===== config.mk =====
export PLATFORM = ihp-sg13g2
export DESIGN_NAME = multicycle_control
export DESIGN_NICKNAME = d
export VERILOG_FILES = /design/src/rtl/multicycle_control_pkg.sv /design/src/rtl/multicycle_control_opclass_decode.sv /design/src/rtl/multicycle_control.sv
export SDC_FILE = /design/constraint.sdc
export NUM_CORES = 1
export LEC_CHECK = 0
export BUFFER_PORTS_ARGS = -buffer_cell sg13g2_buf_1
export CAP_MARGIN = 10
export CELL_PAD_IN_SITES_DETAIL_PLACEMENT = 0
export CELL_PAD_IN_SITES_GLOBAL_PLACEMENT = 2
export CORE_MARGIN = 22
export CORE_UTILIZATION = 33
export CTS_CLUSTER_SIZE = 6
export DETAILED_ROUTE_END_ITERATION = 12
export PLACE_DENSITY = 0.85
export SETUP_SLACK_MARGIN = 0.5
export SYNTH_ARGS = -nofsm -noshare
export SYNTH_HDL_FRONTEND = slang
export SYNTH_HIERARCHICAL = 1
export SYNTH_SLANG_ARGS = --single-unit

===== constraint.sdc =====
create_clock -name clk -period 1.8 [get_ports clk]
set_input_delay 0.18 -clock clk [delete_from_list [all_inputs] [get_ports clk]]
set_output_delay 0.18 -clock clk [all_outputs]
set_load 0.05 [all_outputs]

===== src/rtl/multicycle_control_pkg.sv =====
// Shared encodings for the multicycle controller: opcodes, ALU codes, FSM states,
// PC source selects and instruction classes.
package multicycle_control_pkg;

    localparam logic [3:0] OpLd  = 4'b0000;
    localparam logic [3:0] OpSt  = 4'b0001;
    localparam logic [3:0] OpAdd = 4'b0010;
    localparam logic [3:0] OpSub = 4'b0011;
    localparam logic [3:0] OpInv = 4'b0100;
    localparam logic [3:0] OpLsl = 4'b0101;
    localparam logic [3:0] OpLsr = 4'b0110;
    localparam logic [3:0] OpAnd = 4'b0111;
    localparam logic [3:0] OpOr  = 4'b1000;
    localparam logic [3:0] OpSlt = 4'b1001;
    localparam logic [3:0] OpBeq = 4'b1011;
    localparam logic [3:0] OpBne = 4'b1100;
    localparam logic [3:0] OpJmp = 4'b1101;

    localparam logic [2:0] AluAdd = 3'b000;
    localparam logic [2:0] AluSub = 3'b001;
    localparam logic [2:0] AluInv = 3'b010;
    localparam logic [2:0] AluLsl = 3'b011;
    localparam logic [2:0] AluLsr = 3'b100;
    localparam logic [2:0] AluAnd = 3'b101;
    localparam logic [2:0] AluOr  = 3'b110;
    localparam logic [2:0] AluSlt = 3'b111;

    localparam logic [1:0] PcPlus2  = 2'b00;
    localparam logic [1:0] PcBranch = 2'b01;
    localparam logic [1:0] PcJump   = 2'b10;

    typedef enum logic [2:0] {
        StFetch  = 3'd0,
        StDecode = 3'd1,
        StExec   = 3'd2,
        StMem    = 3'd3,
        StWb     = 3'd4
    } state_e;

    typedef enum logic [2:0] {
        ClsRtype,
        ClsLoad,
        ClsStore,
        ClsBranch,
        ClsJump,
        ClsIllegal
    } opclass_e;

endpackage


===== src/rtl/multicycle_control_opclass_decode.sv =====
// Maps the 4-bit opcode to its instruction class; unmapped opcodes are illegal.
module opclass_decode
    import multicycle_control_pkg::*;
(
    input  logic [3:0] opcode,
    output opclass_e   opclass
);

    always_comb begin
        opclass = ClsIllegal;
        case (opcode)
            OpLd:                          opclass = ClsLoad;
            OpSt:                          opclass = ClsStore;
            OpAdd, OpSub, OpInv, OpLsl,
            OpLsr, OpAnd, OpOr, OpSlt:     opclass = ClsRtype;
            OpBeq, OpBne:                  opclass = ClsBranch;
            OpJmp:                         opclass = ClsJump;
            default:                       opclass = ClsIllegal;
        endcase
    end

endmodule


===== src/rtl/multicycle_control.sv =====
// Multicycle CPU control FSM (FETCH/DECODE/EXEC/MEM/WB) with stall freeze and a
// retired-instruction counter.
module multicycle_control
    import multicycle_control_pkg::*;
#(
    parameter int unsigned RETIRE_W = 16
) (
    input  logic                clk,
    input  logic                rst,
    input  logic [3:0]          opcode,
    input  logic                zero_flag,
    input  logic                mem_ready,
    input  logic                stall,
    output logic                ir_write,
    output logic                pc_write,
    output logic                reg_write,
    output logic                mem_read,
    output logic                mem_write,
    output logic                mem_to_reg,
    output logic                reg_dst,
    output logic                alu_src_b,
    output logic                illegal,
    output logic [1:0]          pc_src,
    output logic [2:0]          alu_op,
    output logic [2:0]          state,
    output logic [RETIRE_W-1:0] retired
);

    state_e              state_q, state_d;
    logic [RETIRE_W-1:0] retired_q, retired_d;
    opclass_e            opclass;
    logic                retire_inc;
    logic                taken;

    // Ungated strobes/selects, before stall and reset masking
    logic       ir_w, pc_w, reg_w, mem_r, mem_w, m2r, rdst, srcb, ill;
    logic [1:0] pc_s;
    logic [2:0] alu;

    opclass_decode u_opclass_decode (
        .opcode  (opcode),
        .opclass (opclass)
    );

    assign taken = (opcode == OpBeq) ? zero_flag : !zero_flag;

    always_ff @(posedge clk or posedge rst) begin
        if (rst) begin
            state_q   <= StFetch;
            retired_q <= '0;
        end else begin
            state_q   <= state_d;
            retired_q <= retired_d;
        end
    end

    always_comb begin
        state_d    = state_q;
        retire_inc = 1'b0;
        ir_w       = 1'b0;
        pc_w       = 1'b0;
        reg_w      = 1'b0;
        mem_r      = 1'b0;
        mem_w      = 1'b0;
        m2r        = 1'b0;
        rdst       = 1'b0;
        srcb       = 1'b0;
        ill        = 1'b0;
        pc_s       = PcPlus2;
        alu        = AluAdd;
        case (state_q)
            StFetch: begin
                mem_r = 1'b1;
                if (mem_ready) begin
                    ir_w    = 1'b1;
                    pc_w    = 1'b1;
                    state_d = StDecode;
                end
            end
            StDecode: state_d = StExec;
            StExec: begin
                case (opclass)
                    ClsRtype: begin
                        alu     = opcode[2:0] - 3'd2;
                        state_d = StWb;
                    end
                    ClsLoad, ClsStore: begin
                        srcb    = 1'b1;
                        state_d = StMem;
                    end
                    ClsBranch: begin
                        alu        = AluSub;
                        pc_w       = taken;
                        pc_s       = taken ? PcBranch : PcPlus2;
                        retire_inc = 1'b1;
                        state_d    = StFetch;
                    end
                    ClsJump: begin
                        pc_w       = 1'b1;
                        pc_s       = PcJump;
                        retire_inc = 1'b1;
                        state_d    = StFetch;
                    end
                    default: begin
                        ill     = 1'b1;
                        state_d = StFetch;
                    end
                endcase
            end
            StMem: begin
                if (opclass == ClsLoad) begin
                    mem_r = 1'b1;
                    if (mem_ready) state_d = StWb;
                end else if (opclass == ClsStore) begin
                    mem_w = 1'b1;
                    if (mem_ready) begin
                        retire_inc = 1'b1;
                        state_d    = StFetch;
                    end
                end else begin
                    state_d = StFetch;
                end
            end
            StWb: begin
                reg_w      = 1'b1;
                m2r        = (opclass == ClsLoad);
                rdst       = (opclass == ClsRtype);
                retire_inc = 1'b1;
                state_d    = StFetch;
            end
            default: state_d = StFetch;
        endcase

        // A stalled cycle is a no-op: nothing advances and nothing is written
        if (stall) begin
            state_d    = state_q;
            retire_inc = 1'b0;
        end
    end

    assign retired_d = retired_q + RETIRE_W'(retire_inc);

    assign ir_write   = ir_w  & ~stall & ~rst;
    assign pc_write   = pc_w  & ~stall & ~rst;
    assign reg_write  = reg_w & ~stall & ~rst;
    assign mem_write  = mem_w & ~stall & ~rst;
    assign illegal    = ill   & ~stall & ~rst;
    assign mem_read   = mem_r & ~rst;
    assign mem_to_reg = m2r   & ~rst;
    assign reg_dst    = rdst  & ~rst;
    assign alu_src_b  = srcb  & ~rst;
    assign pc_src     = rst ? PcPlus2 : pc_s;
    assign alu_op     = rst ? AluAdd : alu;
    assign state      = state_q;
    assign retired    = retired_q;

endmodule

===== ihp-sg13g2_excerpts/config.mk =====
# Excerpt of ihp-sg13g2/config.mk
# The design's config.mk overrides what is set with ?=.
export DONT_USE_CELLS += \
sg13g2_lgcp_1 \
sg13g2_sighold \
sg13g2_slgcp_1 \
sg13g2_dfrbp_2
export IO_PLACER_V ?= Metal2
export IO_PLACER_H ?= Metal3
export CORE_MARGIN ?= 17.5
export PLACE_DENSITY ?= 0.65
export MIN_ROUTING_LAYER    ?= Metal2
export MAX_ROUTING_LAYER    ?= Metal5

===== ihp-sg13g2_excerpts/tech.lef =====
# Excerpt of ihp-sg13g2/lef/sg13g2_tech.lef
LAYER Metal2
  TYPE ROUTING ;
  DIRECTION VERTICAL ;
  PITCH 0.48 ;
  WIDTH 0.20 ;
END Metal2
LAYER Metal3
  TYPE ROUTING ;
  DIRECTION HORIZONTAL ;
  PITCH 0.42 ;
  WIDTH 0.20 ;
END Metal3
LAYER Metal4
  TYPE ROUTING ;
  DIRECTION VERTICAL ;
  PITCH 0.48 ;
  WIDTH 0.20 ;
END Metal4
LAYER Metal5
  TYPE ROUTING ;
  DIRECTION HORIZONTAL ;
  PITCH 0.42 ;
  WIDTH 0.20 ;
END Metal5
# Excerpt of ihp-sg13g2/lef/sg13g2_stdcell.lef
SITE CoreSite
  CLASS CORE ;
  SIZE 0.48 BY 3.78 ;
END CoreSite

===== ihp-sg13g2_excerpts/setRC.tcl =====
# Excerpt of ihp-sg13g2/setRC.tcl
# kohm/um and pF/um, for estimates until the routed wires are extracted.
set_layer_rc -layer Metal2 -resistance 2.53519E-03 -capacitance 1.69121E-04
set_layer_rc -layer Metal3 -resistance 1.54329E-03 -capacitance 1.82832E-04
set_layer_rc -layer Metal4 -resistance 6.31424E-04 -capacitance 1.66454E-04
set_layer_rc -layer Metal5 -resistance 6.84051E-04 -capacitance 8.57431E-05
set_wire_rc -signal -resistance 2.07259E-03 -capacitance 1.73072E-04
set_wire_rc -clock -resistance 2.48603E-03 -capacitance 1.44812E-04

===== ihp-sg13g2_excerpts/cells.lib =====
/* An excerpt, not the whole library; the values are those that the flow read. It holds, for a
   selection of cell families, the type with the most total area after synthesis (run 1). It also
   covers part of the worst setup path after layout (run 1). Delay tables are given for some arcs of
   that path. The other tables are samples, cut to their first index points. Other cells, attributes
   and tables are omitted. */
/* ihp-sg13g2/lib/sg13g2_stdcell_typ_1p20V_25C.lib */
library (sg13g2_stdcell_typ_1p20V_25C) {
  delay_model : table_lookup;
  capacitive_load_unit (1,pf);
  leakage_power_unit : "1pW";
  time_unit : "1ns";
  voltage_unit : "1V";
  nom_temperature : 25;
  nom_voltage : 1.2;
  operating_conditions (sg13g2_stdcell_typ_1p20V_25C) {
    process : 1;
    temperature : 25;
    voltage : 1.2;
  }
  power_lut_template (POWER_7x7ds1) {
    variable_1 : input_transition_time;
    variable_2 : total_output_net_capacitance;
  }
  lu_table_template (TIMING_DELAY_7x7ds1) {
    variable_1 : input_net_transition;
    variable_2 : total_output_net_capacitance;
  }
  power_lut_template (passive_POWER_7x1ds1) {
    variable_1 : input_transition_time;
  }
  cell (sg13g2_a21oi_1) {
    area : 9.072;
    cell_leakage_power : 114.477;
    pin (Y) {
      direction : "output";
      function : "!((A1*A2)+B1)";
      max_capacitance : 0.3;
    }
    pin (A1) {
      direction : "input";
      capacitance : 0.00301392;
      rise_capacitance : 0.00298592;
      fall_capacitance : 0.00304192;
    }
    pin (A2) {
      direction : "input";
      capacitance : 0.00304949;
      rise_capacitance : 0.00309582;
      fall_capacitance : 0.00300316;
    }
    pin (B1) {
      direction : "input";
      capacitance : 0.00287829;
      rise_capacitance : 0.0029488;
      fall_capacitance : 0.00280779;
    }
  }
  cell (sg13g2_buf_4) {
    area : 14.5152;
    pin (X) {
      direction : "output";
      function : "A";
      max_capacitance : 1.2;
      timing () {
        related_pin : "A";
        timing_sense : positive_unate;
        timing_type : combinational;
        cell_fall (TIMING_DELAY_7x7ds1) {
          index_1 ("0.0186, 0.0966, 0.174, 0.3294, 0.6408, 1.263, 2.5074");
          index_2 ("0.001, 0.0936, 0.156, 0.2592, 0.432, 0.72, 1.2");
          values ( \
            "0.0624446, 0.126646, 0.162059, 0.219971, 0.3164, 0.47678, 0.744084", \
            "0.0998451, 0.165055, 0.200625, 0.258456, 0.354944, 0.515315, 0.782426", \
            "0.124525, 0.191821, 0.227359, 0.285247, 0.381483, 0.541902, 0.809068", \
            "0.159644, 0.231784, 0.267445, 0.325087, 0.421314, 0.581694, 0.848629", \
            "0.206049, 0.287523, 0.324136, 0.381138, 0.476863, 0.636349, 0.903047", \
            "0.260422, 0.356317, 0.393672, 0.451581, 0.546171, 0.704788, 0.970741", \
            "0.316414, 0.433542, 0.476436, 0.536923, 0.632485, 0.792146, 1.05667" \
          );
        }
      }
    }
    pin (A) {
      direction : "input";
      capacitance : 0.00370215;
      rise_capacitance : 0.0038592;
      fall_capacitance : 0.00354511;
    }
  }
  cell (sg13g2_dfrbpq_1) {
    area : 48.9888;
    cell_leakage_power : 510.516;
    pin (Q) {
      direction : "output";
      function : "IQ";
      max_capacitance : 0.3;
    }
    pin (CLK) {
      direction : "input";
      capacitance : 0.00276968;
      rise_capacitance : 0.00296935;
      fall_capacitance : 0.00253673;
      internal_power () {
        rise_power (passive_POWER_7x1ds1) {
          index_1 ("0.0186, 0.0966");
          values ( \
            "0.0110468, 0.0106605" \
          );
        }
      }
    }
    pin (D) {
      direction : "input";
      capacitance : 0.00141962;
      rise_capacitance : 0.00140953;
      fall_capacitance : 0.00142972;
    }
    pin (RESET_B) {
      direction : "input";
      capacitance : 0.00508666;
      rise_capacitance : 0.00509659;
      fall_capacitance : 0.00507838;
    }
    ff (IQ,IQN) {
      clear : "RESET_B'";
      clocked_on : "CLK";
      next_state : "D";
    }
  }
  cell (sg13g2_inv_1) {
    area : 5.4432;
    cell_leakage_power : 63.0032;
    pin (Y) {
      direction : "output";
      function : "!(A)";
      max_capacitance : 0.3;
    }
    pin (A) {
      direction : "input";
      capacitance : 0.00286745;
      rise_capacitance : 0.0029192;
      fall_capacitance : 0.00281571;
    }
  }
  cell (sg13g2_nor3_1) {
    area : 9.072;
    cell_leakage_power : 95.0841;
    pin (Y) {
      direction : "output";
      function : "!(A+B+C)";
      max_capacitance : 0.3;
    }
    pin (A) {
      direction : "input";
      capacitance : 0.00301098;
      rise_capacitance : 0.00297013;
      fall_capacitance : 0.00305182;
    }
    pin (B) {
      direction : "input";
      capacitance : 0.00302226;
      rise_capacitance : 0.00301265;
      fall_capacitance : 0.00303188;
    }
    pin (C) {
      direction : "input";
      capacitance : 0.00289876;
      rise_capacitance : 0.00297618;
      fall_capacitance : 0.00282134;
    }
  }
  cell (sg13g2_nor4_2) {
    area : 21.7728;
    pin (Y) {
      direction : "output";
      function : "!(A+B+C+D)";
      max_capacitance : 0.6;
      timing () {
        related_pin : "C";
        timing_sense : negative_unate;
        timing_type : combinational;
        cell_rise (TIMING_DELAY_7x7ds1) {
          index_1 ("0.0186, 0.0966, 0.174, 0.3294, 0.6408, 1.263, 2.5074");
          index_2 ("0.001, 0.0468, 0.078, 0.1296, 0.216, 0.36, 0.6");
          values ( \
            "0.0914896, 0.366506, 0.550948, 0.855455, 1.36546, 2.2153, 3.6316", \
            "0.115165, 0.392629, 0.577629, 0.883228, 1.39341, 2.24354, 3.6603", \
            "0.13108, 0.416917, 0.602156, 0.908036, 1.41844, 2.26848, 3.6865", \
            "0.153907, 0.466131, 0.653109, 0.959166, 1.47017, 2.32141, 3.73868", \
            "0.184139, 0.555214, 0.753106, 1.06475, 1.57717, 2.42881, 3.84633", \
            "0.230443, 0.693614, 0.92144, 1.25852, 1.78741, 2.64101, 4.05772", \
            "0.308915, 0.898428, 1.17894, 1.57503, 2.16212, 3.05847, 4.48963" \
          );
        }
      }
    }
    pin (A) {
      direction : "input";
      capacitance : 0.00575888;
      rise_capacitance : 0.00569235;
      fall_capacitance : 0.0058254;
    }
    pin (B) {
      direction : "input";
      capacitance : 0.00571716;
      rise_capacitance : 0.00569981;
      fall_capacitance : 0.0057345;
    }
    pin (C) {
      direction : "input";
      capacitance : 0.00567206;
      rise_capacitance : 0.00570015;
      fall_capacitance : 0.00564397;
    }
    pin (D) {
      direction : "input";
      capacitance : 0.00553397;
      rise_capacitance : 0.00571868;
      fall_capacitance : 0.00534926;
    }
  }
  cell (sg13g2_o21ai_1) {
    area : 9.072;
    pin (Y) {
      direction : "output";
      function : "!((A1+A2)*B1)";
      max_capacitance : 0.3;
      timing () {
        related_pin : "A1";
        timing_sense : negative_unate;
        timing_type : combinational;
        cell_fall (TIMING_DELAY_7x7ds1) {
          index_1 ("0.0186, 0.0966, 0.174, 0.3294, 0.6408, 1.263, 2.5074");
          index_2 ("0.001, 0.0234, 0.039, 0.0648, 0.108, 0.18, 0.3");
          values ( \
            "0.0463427, 0.141384, 0.206096, 0.312835, 0.491527, 0.788969, 1.28459", \
            "0.0732122, 0.176555, 0.241735, 0.348663, 0.527427, 0.824863, 1.32033", \
            "0.089886, 0.206298, 0.274053, 0.382101, 0.560917, 0.858647, 1.35448", \
            "0.11147, 0.254549, 0.329951, 0.444608, 0.626838, 0.925009, 1.42063", \
            "0.137592, 0.328458, 0.419869, 0.550991, 0.749079, 1.05726, 1.55546", \
            "0.166737, 0.433131, 0.552685, 0.716619, 0.949946, 1.29328, 1.81636", \
            "0.199399, 0.565233, 0.732938, 0.954609, 1.25187, 1.66783, 2.264" \
          );
        }
      }
    }
    pin (A1) {
      direction : "input";
      capacitance : 0.00337155;
      rise_capacitance : 0.00346418;
      fall_capacitance : 0.00327892;
    }
    pin (A2) {
      direction : "input";
      capacitance : 0.0033406;
      rise_capacitance : 0.00352754;
      fall_capacitance : 0.00315366;
    }
    pin (B1) {
      direction : "input";
      capacitance : 0.00320963;
      rise_capacitance : 0.00329962;
      fall_capacitance : 0.00311964;
    }
  }
  cell (sg13g2_xor2_1) {
    area : 14.5152;
    cell_leakage_power : 184.817;
    pin (X) {
      direction : "output";
      function : "(A^B)";
      max_capacitance : 0.3;
      internal_power () {
        related_pin : "B";
        rise_power (POWER_7x7ds1) {
          index_1 ("0.0186, 0.0966, 0.174");
          index_2 ("0.001, 0.0234, 0.039");
          values ( \
            "0.00742155, 0.00698425, 0.00675817", \
            "0.00669373, 0.00663575, 0.00648968", \
            "0.00653117, 0.00655329, 0.00644609" \
          );
        }
      }
    }
    pin (A) {
      direction : "input";
      capacitance : 0.00574527;
      rise_capacitance : 0.00581365;
      fall_capacitance : 0.00567688;
    }
    pin (B) {
      direction : "input";
      capacitance : 0.00513561;
      rise_capacitance : 0.00521677;
      fall_capacitance : 0.00505445;
    }
  }
}

* Word-level counts from Yosys, hierarchy flattened
Memories as Yosys holds them, arrays and structs flattened. Index checks and enable logic that the tools add are counted.
Storage, ports and cells: register bits after elaboration 19, ROM bits 48, input bits 9, output and inout bits 33, word-level logic and storage cells 76, memories 1
Operators by class: add/sub/neg operators 2, eq/ne operators 12, mux-type cells 36, bitwise logic cells 16, reduce and logical (&&, ||, !) cells 7
Memory list:
- (no name shown) | depth 16, width 3, read ports 1, clocked after memory_dff 0, write ports 0, RTL line multicycle_control_opclass_decode.sv:11 | case (opcode)
Operator list (number):
- $mux 3 | 7
- $mux 1 | 19
- $add 16x1->16 | 1
- $and 1x1->1 | 14
- $eq 3x2->1 const B | 4
- $pmux 3 s2 | 2
- $pmux 3 s4 | 1
- $eq 3x1->1 const B | 2
- $eq 3x3->1 const B | 2
- $logic_not 3->1 | 2
- $ne 3x3->1 const B | 2
- $pmux 1 s2 | 3
- $reduce_or 5->1 | 1
- $eq 4x4->1 const B | 1
- $mux 2 | 2
- $pmux 2 s2 | 1
- $reduce_and 4->1 | 1
- $reduce_or 2->1 | 2
- $pmux 1 s3 | 1
- $sub 3x2->3 const B | 1
- $ne 2x2->1 const B | 1
- $not 1->1 | 2
- $logic_not 1->1 | 1

* Depth between registers and ports, before layout
Gate-level depths: netlist (run 1). An unclocked memory read counts as a cell.
depth in word-level cells 7, depth in mapped cells 11

* Cells and area by module
The synthesis (run 1) kept the hierarchy.
Modules (own cells, without submodules):
- multicycle_control | times used 1, cells an instance 144, area an instance 2273.4 µm², sequential area each 930.8 µm²
- opclass_decode | times used 1, cells an instance 11, area an instance 121.6 µm², sequential area each 0.0 µm²

* Worst setup path before layout (run 1)
OpenSTA, ideal clock, no wires.
kind register to output, start point register state_q[0], in the netlist state[0], end point output alu_op[2], arrival time 1.479 ns, data required time 1.620 ns, path slack 0.141 ns, cell stages (with the launch flop) 5, buffers on the path 1, cells stage by stage dfrbpq_1 -> buf_8 -> nor2_1 -> nand3_1 -> nor4_1
Between the ends: word-level cells in the longest chain between the ends 3
Ends and longest elaborated chain:
- start, declared | RTL line multicycle_control.sv:29 | state_e state_q, state_d;
- start signal, assigned | RTL line multicycle_control.sv:49 | state_q <= StFetch;
- start signal, assigned | RTL line multicycle_control.sv:52 | state_q <= state_d;
- $eq 3x2->1 | RTL line multicycle_control.sv:71 | case (state_q)
- $mux 3 | RTL line multicycle_control.sv:71
- $mux 3 | RTL line multicycle_control.sv:153 | assign alu_op = rst ? AluAdd : alu;
- end, declared | RTL line multicycle_control.sv:24 | output logic [2:0] alu_op,
Every way passes these cells.

* Worst setup path after layout (run 1)
start point input opcode[0], end point output alu_op[2]
Between the ends: word-level cells in the longest chain between the ends 5, elaborated cells on any way between the ends 7, classes of those cells add/sub: 1; eq/ne: 1; mux: 3; reduce/logical: 1; memory: 1
Ends and longest elaborated chain:
- start, declared | RTL line multicycle_control.sv:10 | input logic [3:0] opcode,
- $mem_v2 16x3 (*)
- net opclass[1] | RTL line multicycle_control.sv:31 | opclass_e opclass;
- $eq 3x2->1 or $logic_not 3->1 (tied branches) | RTL line multicycle_control.sv:82 | case (opclass)
- $pmux 3 s2 (*) | RTL line multicycle_control.sv:82
- $mux 3 (*) | RTL line multicycle_control.sv:71
- $mux 3 (*) | RTL line multicycle_control.sv:153
The timed path passes the listed nets; every way through them passes the cells marked *.

* Cells and area after synthesis (run 1), for the excerpt's cell types
Instances and area:
- dfrbpq_1 | number 19, total area 930.8 µm²
- xor2_1 | number 12, total area 174.2 µm²
- nor3_1 | number 17, total area 154.2 µm²
- inv_1 | number 16, total area 87.1 µm²
- a21oi_1 | number 8, total area 72.6 µm²
- nor4_2 | number 3, total area 65.3 µm²
- o21ai_1 | number 4, total area 36.3 µm²
- buf_4 | number 2, total area 29.0 µm²
- other types (22) | number 74, total area 845.5 µm²
- total | number 155, total area 2395.0 µm²

* Slew, load and delay along the final worst setup path (run 1)
Loads are pin plus wire capacitance. Wire resistance can move a delay away from a plain table lookup.
Launch: kind input to output, arrival at the input port 0.1800 ns
Arcs:
- buf_4 | timing arc A -> X, transitions fall -> fall, wire delay to the input 0.0001 ns, slew at the input 0.0001 ns, load 0.0336 pF, cell delay 0.0759 ns, arrival at the output 0.2560 ns
- mux2_1 | timing arc S -> X, transitions fall -> rise, wire delay to the input 0.0004 ns, slew at the input 0.0385 ns, load 0.0045 pF, cell delay 0.1348 ns, arrival at the output 0.3911 ns
- o21ai_1 | timing arc A1 -> Y, transitions rise -> fall, wire delay to the input 0.0000 ns, slew at the input 0.0366 ns, load 0.0032 pF, cell delay 0.0618 ns, arrival at the output 0.4530 ns
- buf_2 | timing arc A -> X, transitions fall -> fall, wire delay to the input 0.0000 ns, slew at the input 0.0399 ns, load 0.0190 pF, cell delay 0.0952 ns, arrival at the output 0.5482 ns
- buf_1 | timing arc A -> X, transitions fall -> fall, wire delay to the input 0.0001 ns, slew at the input 0.0413 ns, load 0.0180 pF, cell delay 0.1042 ns, arrival at the output 0.6524 ns
- or2_2 | timing arc A -> X, transitions fall -> fall, wire delay to the input 0.0002 ns, slew at the input 0.0640 ns, load 0.0270 pF, cell delay 0.1830 ns, arrival at the output 0.8356 ns
- buf_1 | timing arc A -> X, transitions fall -> fall, wire delay to the input 0.0002 ns, slew at the input 0.0683 ns, load 0.0098 pF, cell delay 0.0954 ns, arrival at the output 0.9313 ns
- nor4_2 | timing arc C -> Y, transitions fall -> rise, wire delay to the input 0.0001 ns, slew at the input 0.0400 ns, load 0.0134 pF, cell delay 0.1723 ns, arrival at the output 1.1037 ns
- buf_8 | timing arc A -> X, transitions rise -> rise, wire delay to the input 0.0002 ns, slew at the input 0.1707 ns, load 0.0534 pF, cell delay 0.1382 ns, arrival at the output 1.2422 ns
At the end point: arrival time 1.2430 ns, data required time 1.6200 ns, path slack 0.3770 ns

==> results_dict.tcl, run 1 <==
set metrics [dict create \
    post_detailed_routing_wire_length_um 5761 \
    number_of_core_rows 22 \
    synthMostInstantiatedCell "dfrbpq_1" \
    dp_hpwl_um 4035 \
    gpl.final_weighted_congestion 0.5089 \
    netSwitchingPower_mw 0.6363 \
    clock_input_transition_at_the_sequential_cells_of_the_worst_setup_and_hold_paths_ns 0.04 \
    power_report.internal_total_mw 1.096 \
    synth_common_cells "dfrbpq_1 (19), nor3_1 (17), inv_1 (16)" \
    worstHoldEndpoint "retired[15]$_DFF_PP0_" \
    setup_repair_after_global_routing_missed_its_margin "yes" \
    total_track_usage_pct 4.737 \
    wire_per_inst_um 23.04 \
    yosysSeqAreaShare_pct 38.86 \
    crit_fanout 6 \
    clk_latency_ns 0.18 \
    dieWidth_um 129.2 \
    routed-wl-metal4_um 49 \
    critical_path.max_stage_delay_ns 0.18 \
    slowest_stage "or2_2" \
    synth_area_um2 2395 \
    finalNetCount 258 \
    clock-root-buffer "buf_4" \
    drc 0 \
    clock_skew_ns 0.004528 \
    portbufs 41 \
    grt_pass1_vias 1329 \
    layout-area-overhead-vs-synth_pct 49.39 \
    comb_power_share_pct 43.5 \
    grt-ovfl-total 0 \
    syn-num-nets 164 \
    final.period_utilization_pct 79.06 \
    clkSinkCount 19 \
    timing.hold.worst_path_depth 1 \
    drive_above_1_share_pct 32.00 \
    final_core_utilization_pct 50.64 \
    postSynth.topFlopCell "dfrbpq_1" \
    final-setup-viol-count 0 \
    vdd_ir_drop_max_mv 1.966 \
    netlist.top_cell.by_area "dfrbpq_1" \
    critical_path.most_common_cell "buf_1" \
    clock_power_share_pct 12.1 \
    ports 42 \
    hold_class "reg -> reg" \
    design.die.area_um2 16690 \
    power.sequential.fraction_pct 44.4 \
    ys_seq_elements 19 \
    synth_top_area_share_pct 38.86 \
    htree_num_levels 2 \
    fin_setup_tns_ns 0 \
    drv_fanout 0 \
    cts_buffers 5 \
    run_status "finished clean" \
    reg2reg_slack_ns 0.47 \
    report.final.hold_viol_count 0 \
    dr.pass1.iters 4 \
    cp_cell_sequence "buf_4, mux2_1, o21ai_1, buf_2, buf_1, or2_2, buf_1, nor4_2, buf_8" \
    criticalPathCategory "in -> out" \
    timing_max_transition_violations_final 0 \
    ys_warn_count 4 \
    via_per_inst 5.404 \
    rr_worst_depth 5 \
    finalCriticalPeriod_ns 1.423 \
    antenna_violating_nets_post_route 0 \
    max-clock-path-buffers 2 \
    post_synth_inst_count 155 \
    power_switching_share_pct 36.74 \
    power-per-cell-area_nw_per_um2 484.1 \
    synth.area.top_cells "dfrbpq_1 (39%), xor2_1 (7.3%), nor3_1 (6.4%), xnor2_1 (4.8%), nor2_1 (3.9%)" \
    first_pass_grt_wire_length_um 8740 \
    worst-endpoint-arrival_ns 1.24 \
    well_taps 0 \
    detailedPlace.worstSlack_ns 0.05718 \
    ys_types 30 \
    floorplan.initialDensity_pct 33.90 \
    post_synth.cell_area_avg_um2 15.45 \
    die_y_um 129.2 \
    r2r_end "retired[11]$_DFF_PP0_" \
    initialDrtViolationCount 31 \
    cts_hold_buffers 0 \
    grt_antenna_before_repair 0 \
    highest_clock_rate_mhz 702.7 \
    kind_of_capture_point_of_the_worst_setup_path "output port" \
    wl_metal3_um 2363 \
    timing.max_cap.violations 0 \
    tritoncts "built" \
    total_leakage_power_nw 239.0 \
    slew_headroom_pct 84.91 \
    worst-endpoint-required_ns 1.62 \
    worst-slew-pin-transition_ns 0.3783 \
    fin_ws_ns 0.3770 \
    wl_metal2_um 3348 \
    worstSetupStartpointType "input port" \
    num_vias 1351 \
    crit-reg2reg-launch "retired[1]$_DFF_PP0_" \
    fp.coreArea_um2 7065 \
    grt_max_degree 9 \
    antenna_diode_count 0 \
    worst_hold_start "retired[15]$_DFF_PP0_" \
]
-- final cells by class --
type / instances / area [µm²]
Clock buffer: 7 / 87.09
Sequential cell: 19 / 936.2
Fill cell: 428 / 3487
Timing Repair Buffer: 94 / 1023
Inverter: 16 / 92.53
Clock inverter: 1 / 5.443
Multi-Input combinational cell: 113 / 1433
-- critical path: cells and delay by family --
| kind | cells | cell delay [ns] |
|---|---|---|
| buf+inv | 5 | 0.52 |
| compound gates | 1 | 0.06 |
| simple gates | 2 | 0.35 |
| mux | 1 | 0.13 |
-- layer usage --
layer	part of all wire, %	global-route usage, %	up-vias
Metal4	0.85	0	0
Metal2	58	12.75	605
Metal1	-	-	735
Metal3	41	6.943	11
Metal5	0	0	-
-- flip-flops by register name, summed over array words and instances, names as in the netlist --
register and flops:
retired 16, state 3
-- power groups by stage --
stage	clock network, mW	logic, mW	registers, mW
2_1_floorplan	0	0.343	0.906
3_3_place_gp	0	0.569	0.777
3_5_place_dp	0	0.571	0.776
4_1_cts	0.214	0.645	0.769
5_1_grt	0.231	0.811	0.778
6_report	0.209	0.754	0.769
-- cells by family (layout without fill, tap and decap cells) --
kind of cell           Yosys count  in the layout  synth area share [%]
multiplexers                     3              3                 2.273
flip-flops                      19             19                 38.86
buffers and inverters           23            118                 10.00
AND/OR/NAND/NOR                 74             74                 30.00
AO/OA/AOI/OAI                   16             16                 6.741
XOR/XNOR                        20             20                 12.12
-- placed cells by master (no fill, tap or decap), drive strengths merged, types with 2 or more instances in the layout --
cell,count
a21oi,8
a221oi,2
and2,2
buf,101
dfrbpq,19
inv,17
mux2,3
nand2,11
nand3,5
nand4,4
nor2,14
nor3,17
nor4,11
o21ai,4
or2,5
or4,2
xnor2,8
xor2,12
-- timing repair --
item                                    in CTS  in global routing
setup buffers                               21                 14
endpoints found under the setup margin      28                 30
gates resized for setup                     52                 34
pin swaps                                   18                 14
-- worst max path at each step --
stage	startpoint	to	slack [ns]	depth (start not counted)
global placement	opcode[3]	retired[9]$_DFF_PP0_	0.1	11
finish	opcode[0]	alu_op[2]	0.38	9
floorplan	opcode[3]	retired[5]$_DFF_PP0_	0.25	10
detailed placement	opcode[2]	retired[5]$_DFF_PP0_	0.06	11
CTS	opcode[0]	mem_read	0.39	10
global route	opcode[2]	retired[8]$_DFF_PP0_	0.29	12
-- through the flow --
step / hold WS [ns] / instances / power, mW / instance area, µm²
2_1_floorplan: 0.2865 / 155 / 1.249 / 2469
3_3_place_gp: 0.2635 / 207 / 1.347 / 2747
3_5_place_dp: 0.2688 / 207 / 1.347 / 2747
4_1_cts: 0.2793 / 236 / 1.628 / 3275
5_1_grt: 0.2855 / 250 / 1.820 / 3578
6_report: 0.2742 / 250 / 1.732 / 3578
No activity file was read; power rests on OpenSTA's default activity.
==> inputs of run 2 (changes only) <==
==> constraint.sdc (replaced) <==
create_clock -name clk -period 1.44 [get_ports clk]
set_input_delay 0.144 -clock clk [delete_from_list [all_inputs] [get_ports clk]]
set_output_delay 0.144 -clock clk [all_outputs]
set_load 0.05 [all_outputs]
==> results_dict.tcl, run 2 (synthesized netlist as in run 1, its figures left out) <==
set metrics [dict create \
    largest_reg_flops 16 \
    rr_worst_depth 8 \
    finalCriticalPeriod_ns 1.309 \
    fin_setup_tns_ns 0 \
    cp_cell_sequence "buf_16, or2_1, mux2_1, o21ai_1, buf_2, and2_2, mux2_1, a221oi_1, buf_8, buf_16, nor3_1, xnor2_1" \
    finalNetCount 258 \
    reg2reg_slack_ns 0.25 \
    kind_of_capture_point_of_the_worst_setup_path "flip-flop" \
    path_delay_family "buffers and inverters" \
    worst-slew-pin-transition_ns 0.2231 \
    slew_headroom_pct 91.10 \
    layout-area-overhead-vs-synth_pct 54.24 \
    dp_hpwl_um 4150 \
    highest_count_cells_in_the_layout_ignoring_fill_and_taps "buf_1 (56), buf_8 (21), dfrbpq_1 (16)" \
    well_taps 0 \
    timing_max_transition_violations_final 0 \
    report.final.hold_viol_count 0 \
    r2r_end "retired[7]$_DFF_PP0_" \
    htree_num_levels 2 \
    tritoncts "built" \
    floorplan.initialDensity_pct 33.90 \
    initialDrtViolationCount 65 \
    setup_repair_after_global_routing_missed_its_margin "yes" \
    routed-wl-metal4_um 103 \
    grt_max_degree 9 \
    worst_hold_start "stall" \
    placed_area_um2 3164 \
    run_status "finished clean" \
    mostFrequentLayoutCell "buf_1" \
    post_detailed_routing_wire_length_um 5492 \
    antenna_violating_nets_post_route 0 \
    fin_total_pwr_mw 2.182 \
    cts_hold_buffers 0 \
    final-setup-viol-count 0 \
    number_of_core_rows 22 \
    hold_class "in -> reg" \
    worstHoldEndpoint "state[1]$_DFFE_PP0P_" \
    dieWidth_um 129.2 \
    timing.hold.worst_path_depth 3 \
    total_track_usage_pct 4.780 \
    critical_path.max_stage_delay_ns 0.13 \
    clock_skew_ns 0.005636 \
    via_per_inst 5.380 \
    gpl.final_weighted_congestion 0.5006 \
    power-per-cell-area_nw_per_um2 590.7 \
    cts_buffers 5 \
    clock-root-buffer "buf_4" \
    clk_latency_ns 0.19 \
    wl_metal2_um 3174 \
    grt-ovfl-total 0 \
    clkSinkCount 19 \
    die_y_um 129.2 \
    timing.max_cap.violations 0 \
    antenna_diode_count 0 \
    worst-endpoint-arrival_ns 1.36 \
    highest_clock_rate_mhz 764.0 \
    grt_antenna_before_repair 0 \
    clock_input_transition_at_the_sequential_cells_of_the_worst_setup_and_hold_paths_ns 0.04 \
    ports 42 \
    max-clock-path-buffers 2 \
    drive_above_1_share_pct 34.80 \
    wl_metal3_um 2214 \
    num_vias 1345 \
    crit_fanout 8 \
    final.period_utilization_pct 90.90 \
    wire_per_inst_um 21.97 \
    crit-reg2reg-launch "state[0]$_DFFE_PP0P_" \
    vdd_ir_drop_max_mv 3.648 \
    slowest_stage "nor3_1" \
    worst-endpoint-required_ns 1.50 \
    drv_fanout 0 \
    cp_num_buf_inv 4 \
    total_leakage_power_nw 234.4 \
    first_pass_grt_wire_length_um 8683 \
    fp.coreArea_um2 7065 \
    finalInstanceArea_um2 3694 \
    worstSetupStartpointType "input port" \
    criticalPathCategory "in -> reg" \
    design.die.area_um2 16690 \
    portbufs 41 \
    dr.pass1.iters 4 \
    drc 0 \
    grt_pass1_vias 1389 \
]
-- run 2: cell types whose count changed in the layout (fill, tap and decap cells not counted), moves of 2 or more --
cell | previous run | this run
buf_1 | 64 | 56
buf_4 | 9 | 7
nor3_1 | 4 | 6
buf_8 | 13 | 21
nor2_2 | 5 | 7
nor3_2 | 13 | 11
buf_2 | 13 | 15
nor2_1 | 9 | 7
-- run 2: cell type report --
type | count | area (µm²)
inverter | 16 | 96.16
sequential | 19 | 936.2
clock buffer | 7 | 87.09
fill | 429 | 3371
timing repair buffer | 94 | 1143
clock inverter | 1 | 5.443
multi-input combinational | 113 | 1426
-- run 2: worst max-delay path by stage --
stage | start | endpoint | slack (ns) | depth (start not counted)
floorplan | opcode[3] | retired[5]$_DFF_PP0_ | -0.07 | 10
global placement | opcode[2] | retired[12]$_DFF_PP0_ | -0.09 | 11
detailed placement | opcode[2] | retired[12]$_DFF_PP0_ | -0.10 | 11
CTS | opcode[3] | retired[5]$_DFF_PP0_ | 0.14 | 12
global route | opcode[3] | retired[5]$_DFF_PP0_ | 0.04 | 12
finish | opcode[3] | retired[7]$_DFF_PP0_ | 0.13 | 12
-- run 2: worst min-delay path, cell delays in order --
cell and delay, ns:
buf_1 0.10, a21oi_1 0.06, a21oi_1 0.06
-- run 2: per-stage QoR --
stage | utilization [%] | hold slack [ns] | instances | worst slack, ns
2_1_floorplan | - | 0.2505 | 155 | -0.06868
3_3_place_gp | 44.79 | 0.2642 | 225 | -0.09123
3_5_place_dp | 44.79 | 0.2734 | 225 | -0.1028
4_1_cts | 51.82 | 0.2159 | 249 | 0.1394
5_1_grt | 52.29 | 0.2524 | 250 | 0.04457
6_report | 52.29 | 0.2115 | 250 | 0.1311
-- run 2: per-layer routing --
layer / share of wire [%] / GRT usage (%)
Metal3: 40 / 6.789
Metal5: 0 / 0
Metal2: 58 / 13.16
Metal4: 1.9 / 0
-- run 2: power by group --
group          internal, mW  switching [mW]  total, mW
combinational         0.376           0.594      0.971
clock                 0.145           0.112      0.258
sequential            0.870          0.0842      0.954
total                  1.39           0.791       2.18
-- run 2: timing repair --
item | CTS | global route
gates cloned | 0 | 0
gates resized for setup | 46 | 9
setup endpoints to repair | 34 | 36
pin swaps | 28 | 13
setup buffers | 16 | 1
==> inputs of run 3 (changes only) <==
--- a/config.mk
+++ b/config.mk
@@ -5,17 +5,16 @@
 export SDC_FILE = /design/constraint.sdc
 export NUM_CORES = 1
 export LEC_CHECK = 0
-export BUFFER_PORTS_ARGS = -buffer_cell sg13g2_buf_1
 export CAP_MARGIN = 10
 export CELL_PAD_IN_SITES_DETAIL_PLACEMENT = 0
 export CELL_PAD_IN_SITES_GLOBAL_PLACEMENT = 2
 export CORE_MARGIN = 22
-export CORE_UTILIZATION = 33
+export CORE_UTILIZATION = 38
 export CTS_CLUSTER_SIZE = 6
 export DETAILED_ROUTE_END_ITERATION = 12
-export PLACE_DENSITY = 0.85
+export DONT_BUFFER_PORTS = 1
+export PLACE_DENSITY = 0.84
 export SETUP_SLACK_MARGIN = 0.5
 export SYNTH_ARGS = -nofsm -noshare
 export SYNTH_HDL_FRONTEND = slang
-export SYNTH_HIERARCHICAL = 1
 export SYNTH_SLANG_ARGS = --single-unit
==> results_dict.tcl, run 3 <==
set metrics [dict create \
    timing.max_cap.violations 0 \
    timing_max_transition_violations_final 0 \
    clock_skew_ns 0.009158 \
    netlist.top_cell.by_area "dfrbpq_1" \
    total_leakage_power_nw 190.9 \
    num_vias 1203 \
    synth_top_area_share_pct 41.34 \
    tritoncts "built" \
    ports 42 \
    ys_warn_count 1 \
    post_synth.cell_area_avg_um2 15.21 \
    kind_of_capture_point_of_the_worst_setup_path "output port" \
    max-clock-path-buffers 2 \
    final-setup-viol-count 0 \
    hold_class "in -> reg" \
    floorplan.initialDensity_pct 38.78 \
    worst-slew-pin-transition_ns 0.2886 \
    critical_path.max_stage_delay_ns 0.20 \
    portbufs 0 \
    wire_per_inst_um 26.75 \
    design.die.area_um2 14640 \
    power-per-cell-area_nw_per_um2 585.8 \
    mostFrequentLayoutCell "buf_1" \
    slew_headroom_pct 88.49 \
    via_per_inst 5.955 \
    antenna_diode_count 0 \
    clock-root-buffer "buf_4" \
    worst-endpoint-arrival_ns 1.03 \
    drc 0 \
    htree_num_levels 2 \
    well_taps 0 \
    dr.pass1.iters 4 \
    cts_hold_buffers 0 \
    final.period_utilization_pct 81.53 \
    post_detailed_routing_wire_length_um 5404 \
    layout-area-overhead-vs-synth_pct 37.55 \
    ys_types 28 \
    grt_max_degree 13 \
    drv_fanout 0 \
    setup_repair_after_global_routing_missed_its_margin "yes" \
    report.final.hold_viol_count 0 \
    dp_hpwl_um 4018 \
    slowest_stage "dfrbpq_2" \
    largest_reg_flops 16 \
    fp.coreArea_um2 5806 \
    post_synth_inst_count 148 \
    run_status "finished clean" \
    finalCriticalPeriod_ns 1.174 \
    ys_seq_elements 19 \
    highest_clock_rate_mhz 851.8 \
    synth_area_um2 2252 \
    first_pass_grt_wire_length_um 8071 \
    total_track_usage_pct 5.085 \
    synth_common_cells "dfrbpq_1 (19), nor2_1 (18), nor3_1 (12)" \
    synthMostInstantiatedCell "dfrbpq_1" \
    gpl.final_weighted_congestion 0.5003 \
    worstSetupStartpointType "flip-flop" \
    dieWidth_um 121.0 \
    vdd_ir_drop_max_mv 3.279 \
    fin_setup_tns_ns 0 \
    grt-ovfl-total 0 \
    finalInstanceArea_um2 3097 \
    clkSinkCount 19 \
    critical_path.most_common_cell "buf_2" \
    criticalPathCategory "reg -> out" \
    yosysSeqAreaShare_pct 41.34 \
    syn-num-nets 157 \
    worst-endpoint-required_ns 1.30 \
    cp_cell_sequence "buf_2, nor2_1, buf_2, nand2_2, nor4_2, buf_8" \
    postSynth.topFlopCell "dfrbpq_1" \
    clock_input_transition_at_the_sequential_cells_of_the_worst_setup_and_hold_paths_ns 0.05 \
    highest_count_cells_in_the_layout_ignoring_fill_and_taps "buf_1 (28), buf_8 (14), dfrbpq_2 (11)" \
    finalNetCount 210 \
    grt_antenna_before_repair 0 \
    die_y_um 121.0 \
    number_of_core_rows 20 \
    placed_area_um2 2611 \
    clk_latency_ns 0.19 \
    antenna_violating_nets_post_route 0 \
    cts_buffers 5 \
    initialDrtViolationCount 83 \
    synth.area.top_cells "dfrbpq_1 (41%), nor2_1 (5.8%), xnor2_1 (5.8%), xor2_1 (5.8%), nor3_1 (4.8%)" \
    drive_above_1_share_pct 38.61 \
    grt_pass1_vias 1159 \
    crit_fanout 3 \
]
run 3: routing by layer:
layer | vias to the layer above | global-route usage [%] | wire, µm
Metal4 | 0 | 0 | 62
Metal5 | - | 0 | 0
Metal3 | 23 | 6.955 | 2022
Metal2 | 560 | 14.40 | 3319
Metal1 | 620 | - | -
run 3: worst paths after layout:
kind | start | endpoint | slack, ns | depth (start not counted)
max | state[1]$_DFFE_PP0P_ | mem_to_reg | 0.27 | 6
min in group asynchronous | rst | retired[7]$_DFF_PP0_ | 0.14 | 1
max reg2reg | state[0]$_DFFE_PP0P_ | retired[14]$_DFF_PP0_ | 0.27 | 6
max in group asynchronous | rst | state[2]$_DFFE_PP0P_ | 1.01 | 2
min reg2reg | retired[3]$_DFF_PP0_ | retired[3]$_DFF_PP0_ | 0.36 | 2
min | stall | state[2]$_DFFE_PP0P_ | 0.06 | 2
run 3: worst max-delay path: cells and delay by family (launching register included):
family        cells  cell delay [ns]
buf+inv           3             0.32
simple gates      3             0.32
flops             1             0.20
run 3: final cells by class:
class | instances | area [µm²]
clock buffers | 7 | 87.09
clock inverters | 1 | 5.443
fillers | 330 | 2709
inverters | 10 | 56.25
multi-input cells | 112 | 1339
flip-flops and latches | 19 | 950.7
repair buffers | 53 | 658.6
run 3: logic make-up (layout without fill, tap and decap cells):
group           Yosys count  count (layout)  share of synthesized area [%]
compound gates           18              18                          8.216
xor+xnor                 18              18                          11.60
buf+inv                  17              71                          7.414
flops                    19              19                          41.34
simple gates             76              76                          31.43
run 3: report_power, final:
part	total (mW)	switching (mW)	internal (mW)
Sequential	0.840	0.0332	0.807
Combinational	0.702	0.429	0.273
Clock	0.272	0.126	0.145
Total	1.81	0.588	1.23
run 3: repair_timing:
action / 4_1_cts / 5_1_grt
pin swaps: 14 / 8
endpoints found under the setup margin: 31 / 31
resized for setup: 31 / 8
setup buffers: 14 / 4
run 3: stage by stage:
step | std cells | setup slack [ns] | util [%] | hold WS, ns | total power [mW]
after floorplan | 148 | 0.2114 | - | 0.2838 | 1.362
after global placement | 176 | 0.1625 | 44.97 | 0.2597 | 1.392
after detailed placement | 176 | 0.1749 | 44.97 | 0.2563 | 1.402
after CTS | 198 | 0.2594 | 52.16 | 0.06351 | 1.782
after global routing | 202 | 0.1938 | 53.34 | 0.06495 | 1.890
final | 202 | 0.2660 | 53.34 | 0.06423 | 1.814
